**config.mk**
```make
export PLATFORM = ihp-sg13g2
export DESIGN_NAME = stat_sequencer
export DESIGN_NICKNAME = d
export VERILOG_FILES = /design/src/rtl/stat_pkg.sv /design/src/rtl/stat_count_reg.sv /design/src/rtl/stat_sequencer.sv
export SDC_FILE = /design/constraint.sdc
export NUM_CORES = 1
export LEC_CHECK = 0
export BUFFER_PORTS_ARGS = -buffer_cell sg13g2_buf_4
export CAP_MARGIN = 30
export CORE_ASPECT_RATIO = 1.75
export CORE_MARGIN = 20
export CORE_UTILIZATION = 30
export CTS_CLUSTER_SIZE = 5
export DETAILED_ROUTE_END_ITERATION = 12
export GPL_ROUTABILITY_DRIVEN = 1
export GPL_TIMING_DRIVEN = 0
export PLACE_DENSITY = 0.48
export SYNTH_ARGS = -nofsm -noshare
export SYNTH_HDL_FRONTEND = slang
export SYNTH_SLANG_ARGS = --single-unit
```
**constraint.sdc**
```tcl
create_clock -name CLK -period 1.8 [get_ports CLK]
set_input_delay 0.36 -clock CLK [delete_from_list [all_inputs] [get_ports CLK]]
set_output_delay 0.36 -clock CLK [all_outputs]
set_load 0.01 [all_outputs]
```
**src/rtl/stat_pkg.sv**
```systemverilog
// stat_pkg: opcode and FSM state encodings shared by the stat sequencer files
package stat_pkg;
  typedef enum logic [1:0] {
    OP_MAX = 2'b00,
    OP_MIN = 2'b01,
    OP_AVG = 2'b10,
    OP_RSV = 2'b11
  } op_e;
  typedef enum logic [2:0] {
    ST_IDLE,
    ST_LOAD,
    ST_FETCH,
    ST_ACC,
    ST_DIV,
    ST_DONE
  } state_e;
endpackage

```
**src/rtl/stat_count_reg.sv**
```systemverilog
// stat_count_reg: 8-bit element counter with load/decrement and next-is-zero flag
module stat_count_reg (
  input  logic       clk_i,
  input  logic       rst_ni,
  input  logic       load_i,
  input  logic       dec_i,
  input  logic [7:0] load_val_i,
  output logic       cnt_zero
);
  logic [7:0] cnt_q, cnt_d;
  // load wins over decrement; the flag looks at the value about to be stored
  always_comb begin
    cnt_d    = load_i ? load_val_i : dec_i ? cnt_q - 1'b1 : cnt_q;
    cnt_zero = cnt_d == 8'd0;
  end
  // counter state
  always_ff @(posedge clk_i or negedge rst_ni)
    if (!rst_ni) cnt_q <= '0;
    else         cnt_q <= cnt_d;
endmodule

```
**src/rtl/stat_sequencer.sv**
```systemverilog
// stat_sequencer: reads N elements from memory and reports their MAX, MIN or truncated AVG
module stat_sequencer
  import stat_pkg::*;
#(
  parameter int DW = 8,
  parameter int AW = 8
) (
  input  logic          CLK,
  input  logic          RESET,
  input  logic          start,
  input  logic [1:0]    opcode,
  input  logic [AW-1:0] base_addr,
  input  logic [7:0]    length,
  output logic          mem_rd,
  output logic [AW-1:0] mem_addr,
  input  logic [DW-1:0] mem_data,
  output logic          busy,
  output logic          done,
  output logic          err,
  output logic [DW-1:0] result
);
  localparam int SW = DW + 8;
  localparam int CW = $clog2(SW + 1);
  state_e        state_q, state_d;
  op_e           op_q;
  logic [AW-1:0] base_q, ptr_q;
  logic [7:0]    len_q, rem_q, rem_n;
  logic [DW-1:0] acc_q, acc_n, result_q;
  logic [SW-1:0] sum_q, sum_n;
  logic [CW-1:0] div_q;
  logic [8:0]    rem_t;
  logic          err_q, cnt_zero, bad, q_bit, div_last;
  stat_count_reg u_cnt (
    .clk_i      (CLK),
    .rst_ni     (RESET),
    .load_i     (state_q == ST_LOAD),
    .dec_i      (state_q == ST_ACC),
    .load_val_i (len_q),
    .cnt_zero   (cnt_zero)
  );
  // comparator and one restoring-division step (remainder always < N, so 8 bits hold it)
  always_comb begin
    bad      = len_q == 8'd0 || op_q == OP_RSV;
    acc_n    = op_q == OP_MAX ? (mem_data > acc_q ? mem_data : acc_q)
                              : (mem_data < acc_q ? mem_data : acc_q);
    rem_t    = {rem_q, sum_q[SW-1]};
    q_bit    = rem_t >= {1'b0, len_q};
    rem_n    = q_bit ? 8'(rem_t - {1'b0, len_q}) : rem_t[7:0];
    sum_n    = {sum_q[SW-2:0], q_bit};
    div_last = div_q == CW'(SW - 1);
  end
  // state register
  always_ff @(posedge CLK or negedge RESET)
    if (!RESET) state_q <= ST_IDLE;
    else        state_q <= state_d;
  // next-state logic
  always_comb begin
    state_d = state_q;
    case (state_q)
      ST_IDLE:  if (start) state_d = ST_LOAD;
      ST_LOAD:  state_d = bad ? ST_DONE : ST_FETCH;
      ST_FETCH: state_d = ST_ACC;
      ST_ACC:   state_d = !cnt_zero ? ST_FETCH : op_q == OP_AVG ? ST_DIV : ST_DONE;
      ST_DIV:   if (div_last) state_d = ST_DONE;
      default:  state_d = ST_IDLE;
    endcase
  end
  // outputs decoded from the current state
  always_comb begin
    busy     = state_q != ST_IDLE;
    done     = state_q == ST_DONE;
    mem_rd   = state_q == ST_FETCH;
    mem_addr = ptr_q;
    err      = err_q;
    result   = result_q;
  end
  // datapath; result and err are written on the edge entering DONE so they are valid with done
  always_ff @(posedge CLK or negedge RESET)
    if (!RESET) begin
      op_q     <= OP_MAX;
      base_q   <= '0;
      len_q    <= '0;
      ptr_q    <= '0;
      acc_q    <= '0;
      sum_q    <= '0;
      rem_q    <= '0;
      div_q    <= '0;
      err_q    <= 1'b0;
      result_q <= '0;
    end else begin
      case (state_q)
        ST_IDLE: if (start) begin
          op_q   <= op_e'(opcode);
          base_q <= base_addr;
          len_q  <= length;
          err_q  <= 1'b0;
        end
        ST_LOAD: begin
          ptr_q <= base_q;
          sum_q <= '0;
          rem_q <= '0;
          div_q <= '0;
          acc_q <= {DW{op_q == OP_MIN}};
          if (bad) begin
            err_q    <= 1'b1;
            result_q <= '0;
          end
        end
        ST_ACC: begin
          ptr_q <= ptr_q + 1'b1;
          if (op_q == OP_AVG) sum_q <= sum_q + SW'(mem_data);
          else                acc_q <= acc_n;
          if (cnt_zero && op_q != OP_AVG) result_q <= acc_n;
        end
        ST_DIV: begin
          sum_q <= sum_n;
          rem_q <= rem_n;
          div_q <= div_q + 1'b1;
          if (div_last) result_q <= sum_n[DW-1:0];
        end
        default: ;
      endcase
    end
endmodule

```
**ihp-sg13g2_excerpts/config.mk**
```make
# Some lines of ihp-sg13g2/config.mk
# The design's config.mk overrides what is set with ?=.
export DONT_USE_CELLS += \
sg13g2_lgcp_1 \
sg13g2_sighold \
sg13g2_slgcp_1 \
sg13g2_dfrbp_2
export CORE_MARGIN ?= 17.5
export PLACE_DENSITY ?= 0.65
export MIN_ROUTING_LAYER    ?= Metal2
export MAX_ROUTING_LAYER    ?= Metal5
```
**ihp-sg13g2_excerpts/tech.lef**
```lef
# Some lines of ihp-sg13g2/lef/sg13g2_tech.lef
LAYER Metal1
  TYPE ROUTING ;
  DIRECTION HORIZONTAL ;
  PITCH 0.42 ;
  WIDTH 0.16 ;
END Metal1
LAYER Metal2
  TYPE ROUTING ;
  DIRECTION VERTICAL ;
  PITCH 0.48 ;
  WIDTH 0.20 ;
END Metal2
LAYER Metal3
  TYPE ROUTING ;
  DIRECTION HORIZONTAL ;
  PITCH 0.42 ;
  WIDTH 0.20 ;
END Metal3
LAYER Metal4
  TYPE ROUTING ;
  DIRECTION VERTICAL ;
  PITCH 0.48 ;
  WIDTH 0.20 ;
END Metal4
LAYER Metal5
  TYPE ROUTING ;
  DIRECTION HORIZONTAL ;
  PITCH 0.42 ;
  WIDTH 0.20 ;
END Metal5
# Some lines of ihp-sg13g2/lef/sg13g2_stdcell.lef
SITE CoreSite
  CLASS CORE ;
  SIZE 0.48 BY 3.78 ;
END CoreSite
```
**ihp-sg13g2_excerpts/setRC.tcl**
```tcl
# Some lines of ihp-sg13g2/setRC.tcl
# Resistance in kohm and capacitance in pF, per um of wire. Final timing uses extracted values instead.
set_layer_rc -layer Metal2 -resistance 2.53519E-03 -capacitance 1.69121E-04
set_layer_rc -layer Metal3 -resistance 1.54329E-03 -capacitance 1.82832E-04
set_layer_rc -layer Metal4 -resistance 6.31424E-04 -capacitance 1.66454E-04
set_layer_rc -layer Metal5 -resistance 6.84051E-04 -capacitance 8.57431E-05
set_wire_rc -signal -resistance 2.07259E-03 -capacitance 1.73072E-04
set_wire_rc -clock -resistance 2.48603E-03 -capacitance 1.44812E-04
```
**ihp-sg13g2_excerpts/cells.lib**
```liberty
/* An excerpt, not the whole library; the values are those that the flow read. Cells: for some kinds
   of gate, the type with the most instances after synthesis of run 1. Some cells of the worst setup
   path after synthesis of run 1 are included. Some of that path's arcs have their delay table, with
   only the index points near the path's slews and loads. Where several tables fit an arc's edges,
   the slowest sets its delay; tables that set no delay on this path are left out. The other tables
   are samples, cut to their first index points. Everything else is left out. */
/* ihp-sg13g2/lib/sg13g2_stdcell_typ_1p20V_25C.lib */
library (sg13g2_stdcell_typ_1p20V_25C) {
  delay_model : table_lookup;
  capacitive_load_unit (1,pf);
  leakage_power_unit : "1pW";
  time_unit : "1ns";
  voltage_unit : "1V";
  nom_temperature : 25;
  nom_voltage : 1.2;
  operating_conditions (sg13g2_stdcell_typ_1p20V_25C) {
    process : 1;
    temperature : 25;
    voltage : 1.2;
  }
  lu_table_template (TIMING_DELAY_7x7ds1) {
    variable_1 : input_net_transition;
    variable_2 : total_output_net_capacitance;
  }
  power_lut_template (passive_POWER_7x1ds1) {
    variable_1 : input_transition_time;
  }
  cell (sg13g2_a21oi_1) {
    area : 9.072;
    cell_leakage_power : 114.477;
    pin (Y) {
      direction : "output";
      function : "!((A1*A2)+B1)";
    }
    pin (A1) {
      direction : "input";
      capacitance : 0.00301392;
      rise_capacitance : 0.00298592;
      fall_capacitance : 0.00304192;
    }
    pin (A2) {
      direction : "input";
      capacitance : 0.00304949;
      rise_capacitance : 0.00309582;
      fall_capacitance : 0.00300316;
    }
    pin (B1) {
      direction : "input";
      capacitance : 0.00287829;
      rise_capacitance : 0.0029488;
      fall_capacitance : 0.00280779;
    }
  }
  cell (sg13g2_a221oi_1) {
    area : 14.5152;
    pin (Y) {
      direction : "output";
      function : "!((A1*A2)+(B1*B2)+C1)";
      timing () {
        related_pin : "C1";
        timing_sense : negative_unate;
        timing_type : combinational;
        when : "(!A1 * !A2 * B1 * !B2)";
        cell_rise (TIMING_DELAY_7x7ds1) {
          index_1 ("0.0186, 0.0966");
          index_2 ("0.001, 0.0234");
          values ( \
            "0.0608354, 0.227885", \
            "0.0892334, 0.26018" \
          );
        }
      }
    }
    pin (A1) {
      direction : "input";
      capacitance : 0.00296655;
      rise_capacitance : 0.00294125;
      fall_capacitance : 0.00299185;
    }
    pin (A2) {
      direction : "input";
      capacitance : 0.00300247;
      rise_capacitance : 0.00305076;
      fall_capacitance : 0.00295419;
    }
    pin (B1) {
      direction : "input";
      capacitance : 0.00292453;
      rise_capacitance : 0.00291621;
      fall_capacitance : 0.00293285;
    }
    pin (B2) {
      direction : "input";
      capacitance : 0.00302059;
      rise_capacitance : 0.00308525;
      fall_capacitance : 0.00295594;
    }
    pin (C1) {
      direction : "input";
      capacitance : 0.0028559;
      rise_capacitance : 0.00293337;
      fall_capacitance : 0.00277843;
    }
  }
  cell (sg13g2_and4_1) {
    area : 14.5152;
    pin (X) {
      direction : "output";
      function : "(A*B*C*D)";
      timing () {
        related_pin : "A";
        timing_sense : positive_unate;
        timing_type : combinational;
        cell_rise (TIMING_DELAY_7x7ds1) {
          index_1 ("0.174, 0.3294, 0.6408");
          index_2 ("0.001, 0.0234, 0.039");
          values ( \
            "0.168425, 0.252895, 0.298685", \
            "0.205512, 0.291996, 0.338017", \
            "0.258575, 0.351427, 0.397371" \
          );
        }
      }
    }
    pin (A) {
      direction : "input";
      capacitance : 0.00236977;
      rise_capacitance : 0.0023564;
      fall_capacitance : 0.00238314;
    }
    pin (B) {
      direction : "input";
      capacitance : 0.00249579;
      rise_capacitance : 0.00253026;
      fall_capacitance : 0.00246131;
    }
    pin (C) {
      direction : "input";
      capacitance : 0.00249119;
      rise_capacitance : 0.00253497;
      fall_capacitance : 0.00244741;
    }
    pin (D) {
      direction : "input";
      capacitance : 0.00249915;
      rise_capacitance : 0.00255237;
      fall_capacitance : 0.00244592;
    }
  }
  cell (sg13g2_buf_2) {
    area : 9.072;
    pin (X) {
      direction : "output";
      function : "A";
      timing () {
        related_pin : "A";
        timing_sense : positive_unate;
        timing_type : combinational;
        cell_fall (TIMING_DELAY_7x7ds1) {
          index_1 ("0.0186, 0.0966");
          index_2 ("0.001, 0.0468, 0.078");
          values ( \
            "0.0610477, 0.122568, 0.157706", \
            "0.0973287, 0.160149, 0.195372" \
          );
        }
      }
    }
    pin (A) {
      direction : "input";
      capacitance : 0.00261926;
      rise_capacitance : 0.002663;
      fall_capacitance : 0.00257552;
    }
  }
  cell (sg13g2_dfrbpq_1) {
    area : 48.9888;
    cell_leakage_power : 510.516;
    pin (Q) {
      direction : "output";
      function : "IQ";
    }
    pin (CLK) {
      direction : "input";
      capacitance : 0.00276968;
      rise_capacitance : 0.00296935;
      fall_capacitance : 0.00253673;
      internal_power () {
        rise_power (passive_POWER_7x1ds1) {
          index_1 ("0.0186, 0.0966, 0.174");
          values ( \
            "0.0110468, 0.0106605, 0.0106869" \
          );
        }
      }
    }
    pin (D) {
      direction : "input";
      capacitance : 0.00141962;
      rise_capacitance : 0.00140953;
      fall_capacitance : 0.00142972;
    }
    pin (RESET_B) {
      direction : "input";
      capacitance : 0.00508666;
      rise_capacitance : 0.00509659;
      fall_capacitance : 0.00507838;
    }
    ff (IQ,IQN) {
      clear : "RESET_B'";
      clocked_on : "CLK";
      next_state : "D";
    }
  }
  cell (sg13g2_mux2_1) {
    area : 18.144;
    pin (X) {
      direction : "output";
      function : "(!S*A0)+(S*A1)";
      timing () {
        related_pin : "S";
        timing_sense : negative_unate;
        timing_type : combinational;
        when : "(A0 * !A1)";
        cell_fall (TIMING_DELAY_7x7ds1) {
          index_1 ("0.0186, 0.0966");
          index_2 ("0.001, 0.0234");
          values ( \
            "0.138607, 0.204684", \
            "0.171992, 0.237997" \
          );
        }
      }
    }
    pin (A0) {
      direction : "input";
      capacitance : 0.00278055;
      rise_capacitance : 0.00282301;
      fall_capacitance : 0.00273808;
    }
    pin (A1) {
      direction : "input";
      capacitance : 0.00288461;
      rise_capacitance : 0.0029269;
      fall_capacitance : 0.00284232;
    }
    pin (S) {
      direction : "input";
      capacitance : 0.00505031;
      rise_capacitance : 0.00509659;
      fall_capacitance : 0.00500403;
    }
  }
  cell (sg13g2_nand2_1) {
    area : 7.2576;
    cell_leakage_power : 81.2456;
    pin (Y) {
      direction : "output";
      function : "!(A*B)";
    }
    pin (A) {
      direction : "input";
      capacitance : 0.00288593;
      rise_capacitance : 0.00292764;
      fall_capacitance : 0.00284422;
    }
    pin (B) {
      direction : "input";
      capacitance : 0.00297812;
      rise_capacitance : 0.00309603;
      fall_capacitance : 0.0028602;
    }
  }
  cell (sg13g2_nor3_1) {
    area : 9.072;
    pin (Y) {
      direction : "output";
      function : "!(A+B+C)";
      timing () {
        related_pin : "C";
        timing_sense : negative_unate;
        timing_type : combinational;
        cell_fall (TIMING_DELAY_7x7ds1) {
          index_1 ("0.0186, 0.0966");
          index_2 ("0.001, 0.0234");
          values ( \
            "0.0238641, 0.073307", \
            "0.0474234, 0.119443" \
          );
        }
      }
    }
    pin (A) {
      direction : "input";
      capacitance : 0.00301098;
      rise_capacitance : 0.00297013;
      fall_capacitance : 0.00305182;
    }
    pin (B) {
      direction : "input";
      capacitance : 0.00302226;
      rise_capacitance : 0.00301265;
      fall_capacitance : 0.00303188;
    }
    pin (C) {
      direction : "input";
      capacitance : 0.00289876;
      rise_capacitance : 0.00297618;
      fall_capacitance : 0.00282134;
    }
  }
  cell (sg13g2_o21ai_1) {
    area : 9.072;
    cell_leakage_power : 126.64;
    pin (Y) {
      direction : "output";
      function : "!((A1+A2)*B1)";
    }
    pin (A1) {
      direction : "input";
      capacitance : 0.00337155;
      rise_capacitance : 0.00346418;
      fall_capacitance : 0.00327892;
    }
    pin (A2) {
      direction : "input";
      capacitance : 0.0033406;
      rise_capacitance : 0.00352754;
      fall_capacitance : 0.00315366;
    }
    pin (B1) {
      direction : "input";
      capacitance : 0.00320963;
      rise_capacitance : 0.00329962;
      fall_capacitance : 0.00311964;
    }
  }
  cell (sg13g2_xor2_1) {
    area : 14.5152;
    pin (X) {
      direction : "output";
      function : "(A^B)";
      timing () {
        related_pin : "B";
        timing_sense : positive_unate;
        timing_type : combinational;
        when : "!A";
        cell_fall (TIMING_DELAY_7x7ds1) {
          index_1 ("0.0186, 0.0966, 0.174");
          index_2 ("0.001, 0.0234");
          values ( \
            "0.0809645, 0.141876", \
            "0.112178, 0.174534", \
            "0.133433, 0.197358" \
          );
        }
      }
    }
    pin (A) {
      direction : "input";
      capacitance : 0.00574527;
      rise_capacitance : 0.00581365;
      fall_capacitance : 0.00567688;
    }
    pin (B) {
      direction : "input";
      capacitance : 0.00513561;
      rise_capacitance : 0.00521677;
      fall_capacitance : 0.00505445;
    }
  }
}
```
* The excerpt's cells in the synthesized netlist of run 1 *
cells by type
  cell                           number  total area (um^2)
  dfrbpq_1                       83      4066.1
  o21ai_1                        71      644.1
  nand2_1                        54      391.9
  a21oi_1                        51      462.7
  mux2_1                         28      508.0
  nor3_1                         26      235.9
  buf_2                          17      154.2
  a221oi_1                       14      203.2
  xor2_1                         9       130.6
  and4_1                         5       72.6
  types not in the excerpt (26)  291     2802.3
  total                          649     9671.6

* Slew, load and delay along the worst setup path after synthesis of run 1 *
OpenSTA, ideal clock, no wires.

start of the path
  kind = input port to flip-flop
  input arrival = 0.3600 ns

arcs
  cell      timing arc  edges         input transition (ns)  fanout  output load (pF)  cell delay (ns)
  buf_2     A to X      fall to fall  0.0000                 6       0.0251            0.0846
  xor2_1    B to X      fall to fall  0.0502                 1       0.0028            0.0985
  a221oi_1  C1 to Y     fall to rise  0.0456                 4       0.0106            0.1429
  and4_1    A to X      rise to rise  0.2009                 1       0.0030            0.1823
  nor3_1    C to Y      rise to fall  0.0427                 1       0.0030            0.0361
  a221oi_1  B2 to Y     fall to rise  0.0377                 1       0.0027            0.1293
  buf_2     A to X      rise to rise  0.1039                 5       0.0255            0.1340
  mux2_1    S to X      rise to fall  0.0648                 2       0.0059            0.1728
  a221oi_1  B2 to Y     fall to rise  0.0446                 1       0.0029            0.1341
  inv_1     A to Y      rise to fall  0.1085                 1       0.0014            0.0429

end of the path
  arrival = 1.5175 ns
  required time = 1.6794 ns
  path slack = 0.1619 ns

==> results of run 1 <==
==> per-layer routing <==
metal | share of wire, % | vias up | GRT usage [%]
Metal5 | 0 | - | 0
Metal4 | 3.9 | 0 | 0.2596
Metal1 | - | 2595 | -
Metal3 | 38 | 163 | 8.714
Metal2 | 58 | 2418 | 18.36
==> worst register-to-register path, stage by stage (launching register included) <==
cell	delay, ps
dfrbpq_2	190
buf_8	80
or4_1	240
nor4_2	210
buf_1	120
nand2_1	70
and4_1	110
and4_1	100
buf_1	70
buf_1	70
and2_1	100
a221oi_1	170
nor3_1	60
==> metrics by stage <==
step	util, %	power, uW	setup WS, ps	std cells	area (um2)
6_report	36.87	8908	82.25	783	11700
4_1_cts	36.34	8890	1.705	771	11530
5_1_grt	36.87	9400	-11.21	783	11700
2_1_floorplan	-	5788	161.9	649	9673
3_3_place_gp	32.37	6649	-131.2	690	10270
3_5_place_dp	33.40	6791	-340.1	735	10590
==> synthesized netlist by cell type (2+ instances only) <==
cell	instances
or4_1	3
dfrbpq_1	83
a221oi_1	14
or2_1	6
nor4_2	2
nor2_1	44
a21o_1	17
xor2_1	9
nor4_1	8
nand3b_1	4
nand2b_1	21
nand2_1	54
a21oi_1	51
nor2b_2	2
nand2_2	2
nor3_1	26
and3_1	3
nor2b_1	13
and4_1	5
nand3_1	26
nand4_1	3
buf_1	30
xnor2_1	15
buf_4	2
buf_2	17
buf_8	4
a22oi_1	25
a21oi_2	6
o21ai_1	71
mux2_1	28
inv_1	37
and2_1	14
==> power breakdown <==
part	total [uW]	internal (uW)	switching, uW
Combinational	3140	1480	1660
Clock	2000	1350	649
Sequential	3770	3400	370
Total	8910	6230	2680
==> cells by family after synthesis <==
group                     share of synthesized area, %
and+or+nand+nor                                  21.72
DFF                                              42.04
buffers and inverters                            7.748
xor gates and xnor gates                         3.602
muxes                                            5.253
AOI/OAI and AO/OA                                19.63
==> sequential cells by signal, indices dropped and copies added (netlist names) <==
| register | count |
|---|---|
| sum_q | 16 |
| acc_q | 8 |
| base_q | 8 |
| len_q | 8 |
| mem_addr | 8 |
| rem_q | 8 |
| result | 8 |
| u_cnt.cnt_q | 8 |
| div_q | 5 |
| state_q | 3 |
| op_q | 2 |
| err | 1 |
==> cell type report <==
class	count	area share, %
multi-input cells	474	41.93
plain buffers	50	3.770
clock buffers	17	6.407
repair buffers	108	10.70
flip-flops and latches	83	34.78
inverters	38	1.800
clock inverters	13	0.6050
==> timing repair <==
item                       4_1_cts  5_1_grt
pin swaps                        7       12
gates resized for setup         22       26
setup buffers                    6       16
setup endpoints to repair       36       33
hold buffers                     0        0
==> worst max path at each step <==
| stage | startpoint | end | slack [ps] | cells past startpoint |
|---|---|---|---|---|
| floorplan | mem_data[7] | acc_q[4] | 160 | 10 |
| global placement | mem_data[7] | acc_q[6] | -130 | 10 |
| detailed placement | mem_data[6] | acc_q[6] | -340 | 11 |
| CTS | state_q[2] | result[7] | 2 | 15 |
| global route | u_cnt.cnt_q[0] | state_q[0] | -10 | 12 |
| finish | u_cnt.cnt_q[0] | state_q[0] | 80 | 12 |
==> flow_summary.ini, run 1 <==
[setup_path]
cpMostUsedCell = buf_1
r2r_slack_ps = 80
crit_type = flip-flop to flip-flop
r2r_cells = 12
cp_slowest_stage_delay_ps = 240
r2r-start = u_cnt.cnt_q[0]
reg2reg_to = state_q[0]
required_ps = 1980
arrival_ps = 1890
cp_slowest_cell = or4_1
path_buf_inv = 4
path_delay_family = simple AND/OR/NAND/NOR gates
crit_chain = buf_8 -> or4_1 -> nor4_2 -> buf_1 -> nand2_1 -> and4_1 -> and4_1 -> buf_1 -> buf_1 -> and2_1 -> a221oi_1 -> nor3_1
crit_fanout = 6
worstSetupEndpointType = flip-flop
crit_path_start_kind = flip-flop

[sta]
skew_ps = 8.048
drv_slew = 0
drv_fanout = 1
setup-violations-final = 0
hold_violations = 0
worstMarginPinSlew_ps = 545.3
fmax_mhz = 582.2
setup_tns_ps = 0
min_period_over_period_pct = 95.43
holdWs_ps = 253.9
maxSlewHeadroom_pct = 78.25
post-route-min-period_ps = 1718

[global_routing]
grt_start_max_net_pins = 17
grt_pass1_vias = 4965
grtUsageTotal_pct = 6.536
antenna_found_initial = 0
overflow = 0
grt_pass1_wl_um = 35550

[cells_and_area]
drive_gt1_share_pct = 15.96
final_cell_mix = dfrbpq_1, buf_1, o21ai_1
fillCellCount = 2100
final_common_cell = dfrbpq_1
ff_latch_area_um2 = 4068
antennaDiodeCount = 0
area_growth_pct = 20.92
fin_nets = 801
multiInputGateArea_um2 = 4904

[clock_network]
cts_tree = done
cts-root-buf = buf_8
cts.sinks = 83
cts.path.max_buffers = 2
numCtsBuffers = 17
path_clk_slew_ps = 30
cts_htree_levels = 4
worstSkewPairLatency_ps = 300

[run]
max_cap_violations = 0

[route]
wirelength_metal2_um = 13500
drt-initial-drc-count = 336
dr_total_vias = 5176
dr_wl_metal3_um = 9018
first_pass_iters = 4
routedWlPerCell_um = 29.95
wl_metal4_um = 926
wirelength_um = 23450
drc_errors = 0
vias_per_cell = 6.610
antenna_left = 0

[power]
p_leak_uw = 1.308
power_density_nw_per_um2 = 761.7
ir_worst_vdd_v = 0.02242

[worst_hold_path]
hp-start = base_addr[3]
holdPathEnd = base_q[3]
hold_path_class = input pin to flip-flop
holdPathStages = 2

[status]
violations = fanout limit
status = complete, but fails checks

[yosys]
syn_nets = 678
ys.flop_type = dfrbpq_1
syn_area_um2 = 9673
yosys_register_bits = 83
yosys.cell_types.count = 36
post-synth-top-area-cell = dfrbpq_1
synth.avg_cell_area_um2 = 14.90
synth_top_area_share_pct = 42.04
ys_top_cells_by_area = dfrbpq_1, o21ai_1, mux2_1
synth_cells = 649
yosysWarnings = 1
ys_seq_area_share_pct = 42.04

[floorplanning]
dieHeight_um = 277.5
io_pins = 49
die_width_um = 175.7
core_area_um2 = 31720
start_util_pct = 30.49
rows = 62
tap_cells = 0
fp.dieArea_um2 = 48770

[placement]
dp_hpwl_um = 18150
finalWeightedCongestion = 0.5034
io_buffers = 41
(Power assumes the default switching activity.)
==> run 2: changes to the inputs <==
--- a/config.mk
+++ b/config.mk
@@ -5,16 +5,17 @@
 export SDC_FILE = /design/constraint.sdc
 export NUM_CORES = 1
 export LEC_CHECK = 0
+export ABC_AREA = 1
 export BUFFER_PORTS_ARGS = -buffer_cell sg13g2_buf_4
 export CAP_MARGIN = 30
-export CORE_ASPECT_RATIO = 1.75
+export CORE_ASPECT_RATIO = 0.7
 export CORE_MARGIN = 20
-export CORE_UTILIZATION = 30
+export CORE_UTILIZATION = 45
 export CTS_CLUSTER_SIZE = 5
 export DETAILED_ROUTE_END_ITERATION = 12
 export GPL_ROUTABILITY_DRIVEN = 1
 export GPL_TIMING_DRIVEN = 0
-export PLACE_DENSITY = 0.48
+export PLACE_DENSITY = 0.67
 export SYNTH_ARGS = -nofsm -noshare
 export SYNTH_HDL_FRONTEND = slang
 export SYNTH_SLANG_ARGS = --single-unit
==> run 2 against run 1 <==
The run ends with fanout limit, setup timing unresolved. Worst hold slack worse by 25 ps. Cell area fell by 3.6%. Routed wire length fell by 16%. Critical endpoint is now result[6]. Sequential share of layout area up 1.4 points. Via count down 7.7%. Highest routed layer unchanged. Largest cell class is now registers. Worst setup slack lost 180 ps. Clock skew is 2.0 ps lower.
==> flow_summary.ini, run 2 <==
[status]
status = complete, but fails checks
violations = fanout limit, setup timing

[sta]
maxSlewHeadroom_pct = 86.94
setup-violations-final = 12
min_period_over_period_pct = 105.3
worstMarginPinSlew_ps = 327.5
fmax_mhz = 527.7
post-route-min-period_ps = 1895
drv_fanout = 1
setup_tns_ps = -750.0
fin_ws_ps = -95.18
drv_slew = 0
rsz0062_at_grt = true
hold_violations = 0
skew_ps = 6.053
holdWs_ps = 228.5

[route]
routedWlPerCell_um = 24.29
dr_wl_metal3_um = 9060
wl_metal4_um = 773
drc_errors = 0
first_pass_iters = 4
wirelength_metal2_um = 9841
dr_total_vias = 4777
drt-initial-drc-count = 319
wirelength_um = 19680
antenna_left = 0
vias_per_cell = 5.898

[clock_network]
cts_htree_levels = 4
cts_hold_buf = 0
worstSkewPairLatency_ps = 300
cts-root-buf = buf_8
numCtsBuffers = 17
cts.path.max_buffers = 2
path_clk_slew_ps = 30
cts_tree = done
cts.sinks = 83

[setup_path]
cp_slowest_stage_delay_ps = 200
path_buf_inv = 4
worstSetupEndpointType = flip-flop
cp_slowest_cell = dfrbpq_2
crit_path_start_kind = flip-flop
crit_fanout = 8
arrival_ps = 2060
path_delay_family = simple AND/OR/NAND/NOR gates
crit_chain = nand2_2 -> nor2_2 -> nand3_1 -> nor2_2 -> nand2b_2 -> nor2_2 -> nand2b_2 -> buf_2 -> nor2_2 -> xor2_1 -> nand2_1 -> o21ai_1 -> nand2b_2 -> nand2_2 -> nand3_1 -> buf_8 -> buf_16 -> buf_16 -> o21ai_1
crit_type = flip-flop to flip-flop
required_ps = 1970
cpMostUsedCell = nor2_2

[yosys]
synth_cells = 603
ys_seq_area_share_pct = 47.77
yosys_register_bits = 83
synthTopCellsByCount = nand2_1, inv_1, dfrbpq_1
syn_nets = 632
synth.avg_cell_area_um2 = 14.12
syn_area_um2 = 8513
ys_top_cells_by_area = dfrbpq_1, nand2_1, o21ai_1
ys.flop_type = dfrbpq_1
synth_top_area_share_pct = 47.77
yosys.cell_types.count = 31
post-synth-top-area-cell = dfrbpq_1
yosysWarnings = 1
yosysMostFrequentCell = nand2_1

[global_routing]
grt_pass1_vias = 4860
grt_start_max_net_pins = 17
grt_pass1_wl_um = 31260
grtUsageTotal_pct = 8.518
overflow = 0
antenna_found_initial = 0

[placement]
postPlaceCellArea_um2 = 9457
dp_hpwl_um = 14020
finalWeightedCongestion = 0.5109
io_buffers = 48
pre_cts_ws_ps = -627.8

[cells_and_area]
ff_latch_area_um2 = 4082
antennaDiodeCount = 0
top_register = sum_q
final_cell_area_um2 = 11270
final_cell_mix = buf_1, inv_1, nand2_1
multiInputGateArea_um2 = 3872
fillCellCount = 924
final_common_cell = buf_1
area_growth_pct = 32.42
largest_reg_flops = 16
fin_nets = 828
drive_gt1_share_pct = 16.42

[floorplanning]
tap_cells = 0
rows = 29
core_area_um2 = 18000
start_util_pct = 47.31
io_pins = 49
dieHeight_um = 155.1
die_width_um = 204.4
fp.dieArea_um2 = 31700

[power]
ir_worst_vdd_v = 0.01760
total_power_uw = 9644
power_density_nw_per_um2 = 855.5
p_leak_uw = 0.5016

[worst_hold_path]
hold_path_class = input pin to flip-flop

[run]
max_cap_violations = 0
run 2: cell count changes in the layout (fill, tap and decap cells not counted), moves of 15 or more:
cell,change
nand2_1,+32
nand2b_1,-15
inv_1,+49
a21o_1,-16
o21ai_1,-15
buf_1,+56
nor3_1,-17
mux2_1,-19
run 2: worst paths after layout:
kind / slack [ps] / endpoint / start / depth (start not counted)
worst min-delay path: 230 / len_q[5] / length[5] / 3
max in group asynchronous: 630 / base_q[1] / RESET / 5
worst min register to register: 290 / result[4] / result[4] / 2
worst max-delay path: -100 / result[6] / state_q[0] / 19
worst max register to register: -100 / result[6] / state_q[0] / 19
min in group asynchronous: 610 / mem_addr[5] / RESET / 3
run 2: what timing repair did:
action,in CTS,in global routing
resized for setup,32,27
setup endpoints to repair,22,35
setup buffers,83,29
pin swaps,20,28
run 2: power breakdown:
| group | total (uW) | internal, uW | switching (uW) |
|---|---|---|---|
| clock network | 1970 | 1350 | 622 |
| registers | 4020 | 3620 | 401 |
| logic | 3650 | 1660 | 2000 |
| total | 9640 | 6620 | 3020 |
run 2: area by class of cell:
type | count | share of cell area (%)
clock buffer | 17 | 6.647
inverter | 90 | 4.426
timing repair buffer | 177 | 15.71
clock inverter | 13 | 0.6277
buffer | 21 | 2.028
sequential | 83 | 36.21
multi-input combinational | 409 | 34.35
run 2: metal layers:
| layer | global-route usage (%) | vias to the layer above | share of wire (%) |
|---|---|---|---|
| Metal4 | 0.2689 | 0 | 3.9 |
| Metal1 | - | 2468 | - |
| Metal5 | 0 | - | 0 |
| Metal2 | 20.55 | 2182 | 50 |
| Metal3 | 14.04 | 127 | 46 |
run 2: logic make-up after synthesis:
kind of cell / count (synthesis) / synth area share [%]
AOI/OAI and AO/OA: 149 / 16.76
xor gates and xnor gates: 14 / 2.387
buffers and inverters: 111 / 8.036
DFF: 83 / 47.77
muxes: 9 / 1.918
and+or+nand+nor: 237 / 23.13
run 2: metrics by stage:
stage          utilization [%]  cells
6_report                 62.64    810
5_1_grt                  62.64    810
4_1_cts                  61.40    798
3_5_place_dp             52.55    685
3_3_place_gp             51.18    651
2_1_floorplan                -    603
run 2: tightest hold or removal path, delay by kind of cell:
kind | cells | cell delay [ps]
buffers and inverters | 1 | 60
AND/OR/NAND/NOR | 1 | 40
AO/OA/AOI/OAI | 1 | 40
==> run 3: changes to the inputs <==
--- a/config.mk
+++ b/config.mk
@@ -6,16 +6,15 @@
 export NUM_CORES = 1
 export LEC_CHECK = 0
 export ABC_AREA = 1
-export BUFFER_PORTS_ARGS = -buffer_cell sg13g2_buf_4
-export CAP_MARGIN = 30
 export CORE_ASPECT_RATIO = 0.7
 export CORE_MARGIN = 20
 export CORE_UTILIZATION = 45
 export CTS_CLUSTER_SIZE = 5
 export DETAILED_ROUTE_END_ITERATION = 12
+export DONT_BUFFER_PORTS = 1
 export GPL_ROUTABILITY_DRIVEN = 1
 export GPL_TIMING_DRIVEN = 0
-export PLACE_DENSITY = 0.67
+export PLACE_DENSITY = 0.64
 export SYNTH_ARGS = -nofsm -noshare
 export SYNTH_HDL_FRONTEND = slang
 export SYNTH_SLANG_ARGS = --single-unit
==> constraint.sdc (replaced) <==
create_clock -name CLK -period 2.3 [get_ports CLK]
set_input_delay 0.46 -clock CLK [delete_from_list [all_inputs] [get_ports CLK]]
set_output_delay 0.46 -clock CLK [all_outputs]
set_load 0.01 [all_outputs]
==> run 3 against run 2 <==
The flow finishes with violations (fanout limit). Critical path type unchanged. Sequential power is 21% lower. Non-clock buffer count decreased by 145. Core utilization down 9.3 points. First-iteration DRC count down 23%. Global-route usage fell by 0.87 points. Via count down 13%. Final cell count down 18%. Power down 29%.
==> flow_summary.ini, run 3 (same netlist as run 2, synthesis figures left out) <==
[status]
status = complete, but fails checks
violations = fanout limit

[clock_network]
cts.path.max_buffers = 2
numCtsBuffers = 17
cts-root-buf = buf_8
cts_tree = done
cts_htree_levels = 4
cts.sinks = 83
cts_hold_buf = 0
path_clk_slew_ps = 30
worstSkewPairLatency_ps = 300

[setup_path]
required_ps = 2470
arrival_ps = 2340
crit_path_start_kind = flip-flop
crit_type = flip-flop to flip-flop
crit_chain = inv_1 -> nor2_2 -> nand3_1 -> nor2_2 -> buf_1 -> buf_1 -> buf_1 -> buf_1 -> buf_1 -> nor2_1 -> a22oi_1 -> or4_1 -> nor4_2 -> nand2b_1 -> nand2_2 -> nand3_1 -> buf_8 -> buf_8 -> buf_2 -> o21ai_1
cp_slowest_cell = or4_1
r2r_cells = 20
path_delay_family = simple AND/OR/NAND/NOR gates
path_depth = 20
worstSetupEndpointType = flip-flop
cpMostUsedCell = buf_1
path_buf_inv = 9
crit_fanout = 8
cp_slowest_stage_delay_ps = 240

[global_routing]
grt_pass1_vias = 4213
grtUsageTotal_pct = 7.650
overflow = 0
grt_start_max_net_pins = 84
antenna_found_initial = 0
grt_pass1_wl_um = 27650

[cells_and_area]
fillCellCount = 1039
top_register = sum_q
ff_latch_area_um2 = 4068
final_cell_area_um2 = 9591
fin_nets = 683
area_growth_pct = 12.66
multiInputGateArea_um2 = 3779
largest_reg_flops = 16
final_cell_mix = inv_1, nand2_1, dfrbpq_1
drive_gt1_share_pct = 6.917
final_common_cell = inv_1
post-route-util_pct = 53.30
antennaDiodeCount = 0

[floorplanning]
core_area_um2 = 18000
dieHeight_um = 155.1
fp.dieArea_um2 = 31700
tap_cells = 0
rows = 29
die_width_um = 204.4
start_util_pct = 47.31
io_pins = 49

[sta]
setup-violations-final = 0
drv_slew = 0
setup_tns_ps = 0
skew_ps = 6.484
drv_fanout = 1
min_period_over_period_pct = 94.54
worstMarginPinSlew_ps = 420.6
hold_violations = 0
maxSlewHeadroom_pct = 83.23
fin_ws_ps = 125.5
post-route-min-period_ps = 2175
fmax_mhz = 459.9

[route]
first_pass_iters = 4
dr_total_vias = 4168
vias_per_cell = 6.268
routedWlPerCell_um = 26.49
drc_errors = 0
wirelength_um = 17620
antenna_left = 0
drt-initial-drc-count = 247

[placement]
finalWeightedCongestion = 0.5086
pre_cts_ws_ps = -76.74
io_buffers = 0
dp_hpwl_um = 12980
postPlaceCellArea_um2 = 8644

[power]
total_power_uw = 6858
p_leak_uw = 0.5742
ir_worst_vdd_v = 0.008700
power_density_nw_per_um2 = 715.1

[run]
max_cap_violations = 0

[worst_hold_path]
hold_path_class = input pin to async pin
## run 3: cell count changes in the layout (fill, tap and decap cells not counted), sizes merged
| cell | change |
|---|---|
| buf | -145 |
## run 3: area by class of cell
cell class | instances | area share (%)
Sequential cell | 83 | 42.41
Buffer | 21 | 2.005
Clock inverter | 13 | 0.7378
Timing Repair Buffer | 32 | 2.497
Inverter | 90 | 5.127
Clock buffer | 17 | 7.813
Multi-Input combinational cell | 409 | 39.41
## run 3: repair_timing
action | 4_1_cts | 5_1_grt
setup buffers | 2 | 11
endpoints found under the setup margin | 6 | 10
pin swaps | 2 | 2
gates resized for setup | 0 | 7
## run 3: final timing paths
| check | start | to | slack [ps] |
|---|---|---|---|
| worst max-delay path | state_q[1] | result[3] | 130 |
| worst min-delay path | RESET | base_q[5] | 260 |
| worst max register to register | state_q[1] | result[3] | 130 |
| worst min register to register | div_q[3] | div_q[3] | 290 |
| max in group asynchronous | RESET | u_cnt.cnt_q[5] | 1970 |
| min in group CLK | length[5] | len_q[5] | 260 |
## run 3: layer usage
| metal | vias to the layer above | wire, um | global-route usage [%] |
|---|---|---|---|
| Metal2 | 1868 | 8400 | 17.69 |
| Metal4 | 2 | 591 | 0.04246 |
| Metal5 | - | 15 | 0 |
| Metal3 | 123 | 8609 | 13.35 |
| Metal1 | 2175 | - | - |
## run 3: worst register-to-register path: stages, from the launching register on
cell and delay (ps):
dfrbpq_1 210, inv_1 90, nor2_2 50, nand3_1 80
nor2_2 70, buf_1 70, buf_1 60, buf_1 60
buf_1 60, buf_1 60, nor2_1 60, a22oi_1 90
or4_1 240, nor4_2 110, nand2b_1 140, nand2_2 60
nand3_1 130, buf_8 120, buf_8 70, buf_2 110
o21ai_1 100
## run 3: power by group
| group | switching (uW) | internal [uW] | total (uW) |
|---|---|---|---|
| logic | 1290 | 843 | 2130 |
| registers | 355 | 2820 | 3170 |
| clock network | 493 | 1060 | 1550 |
## run 3: per-stage QoR
step           instances  hold WS, ps
6_report             665        262.0
5_1_grt              665        232.5
4_1_cts              653        240.7
3_5_place_dp         621        279.2
3_3_place_gp         603        282.4
2_1_floorplan        603        267.0
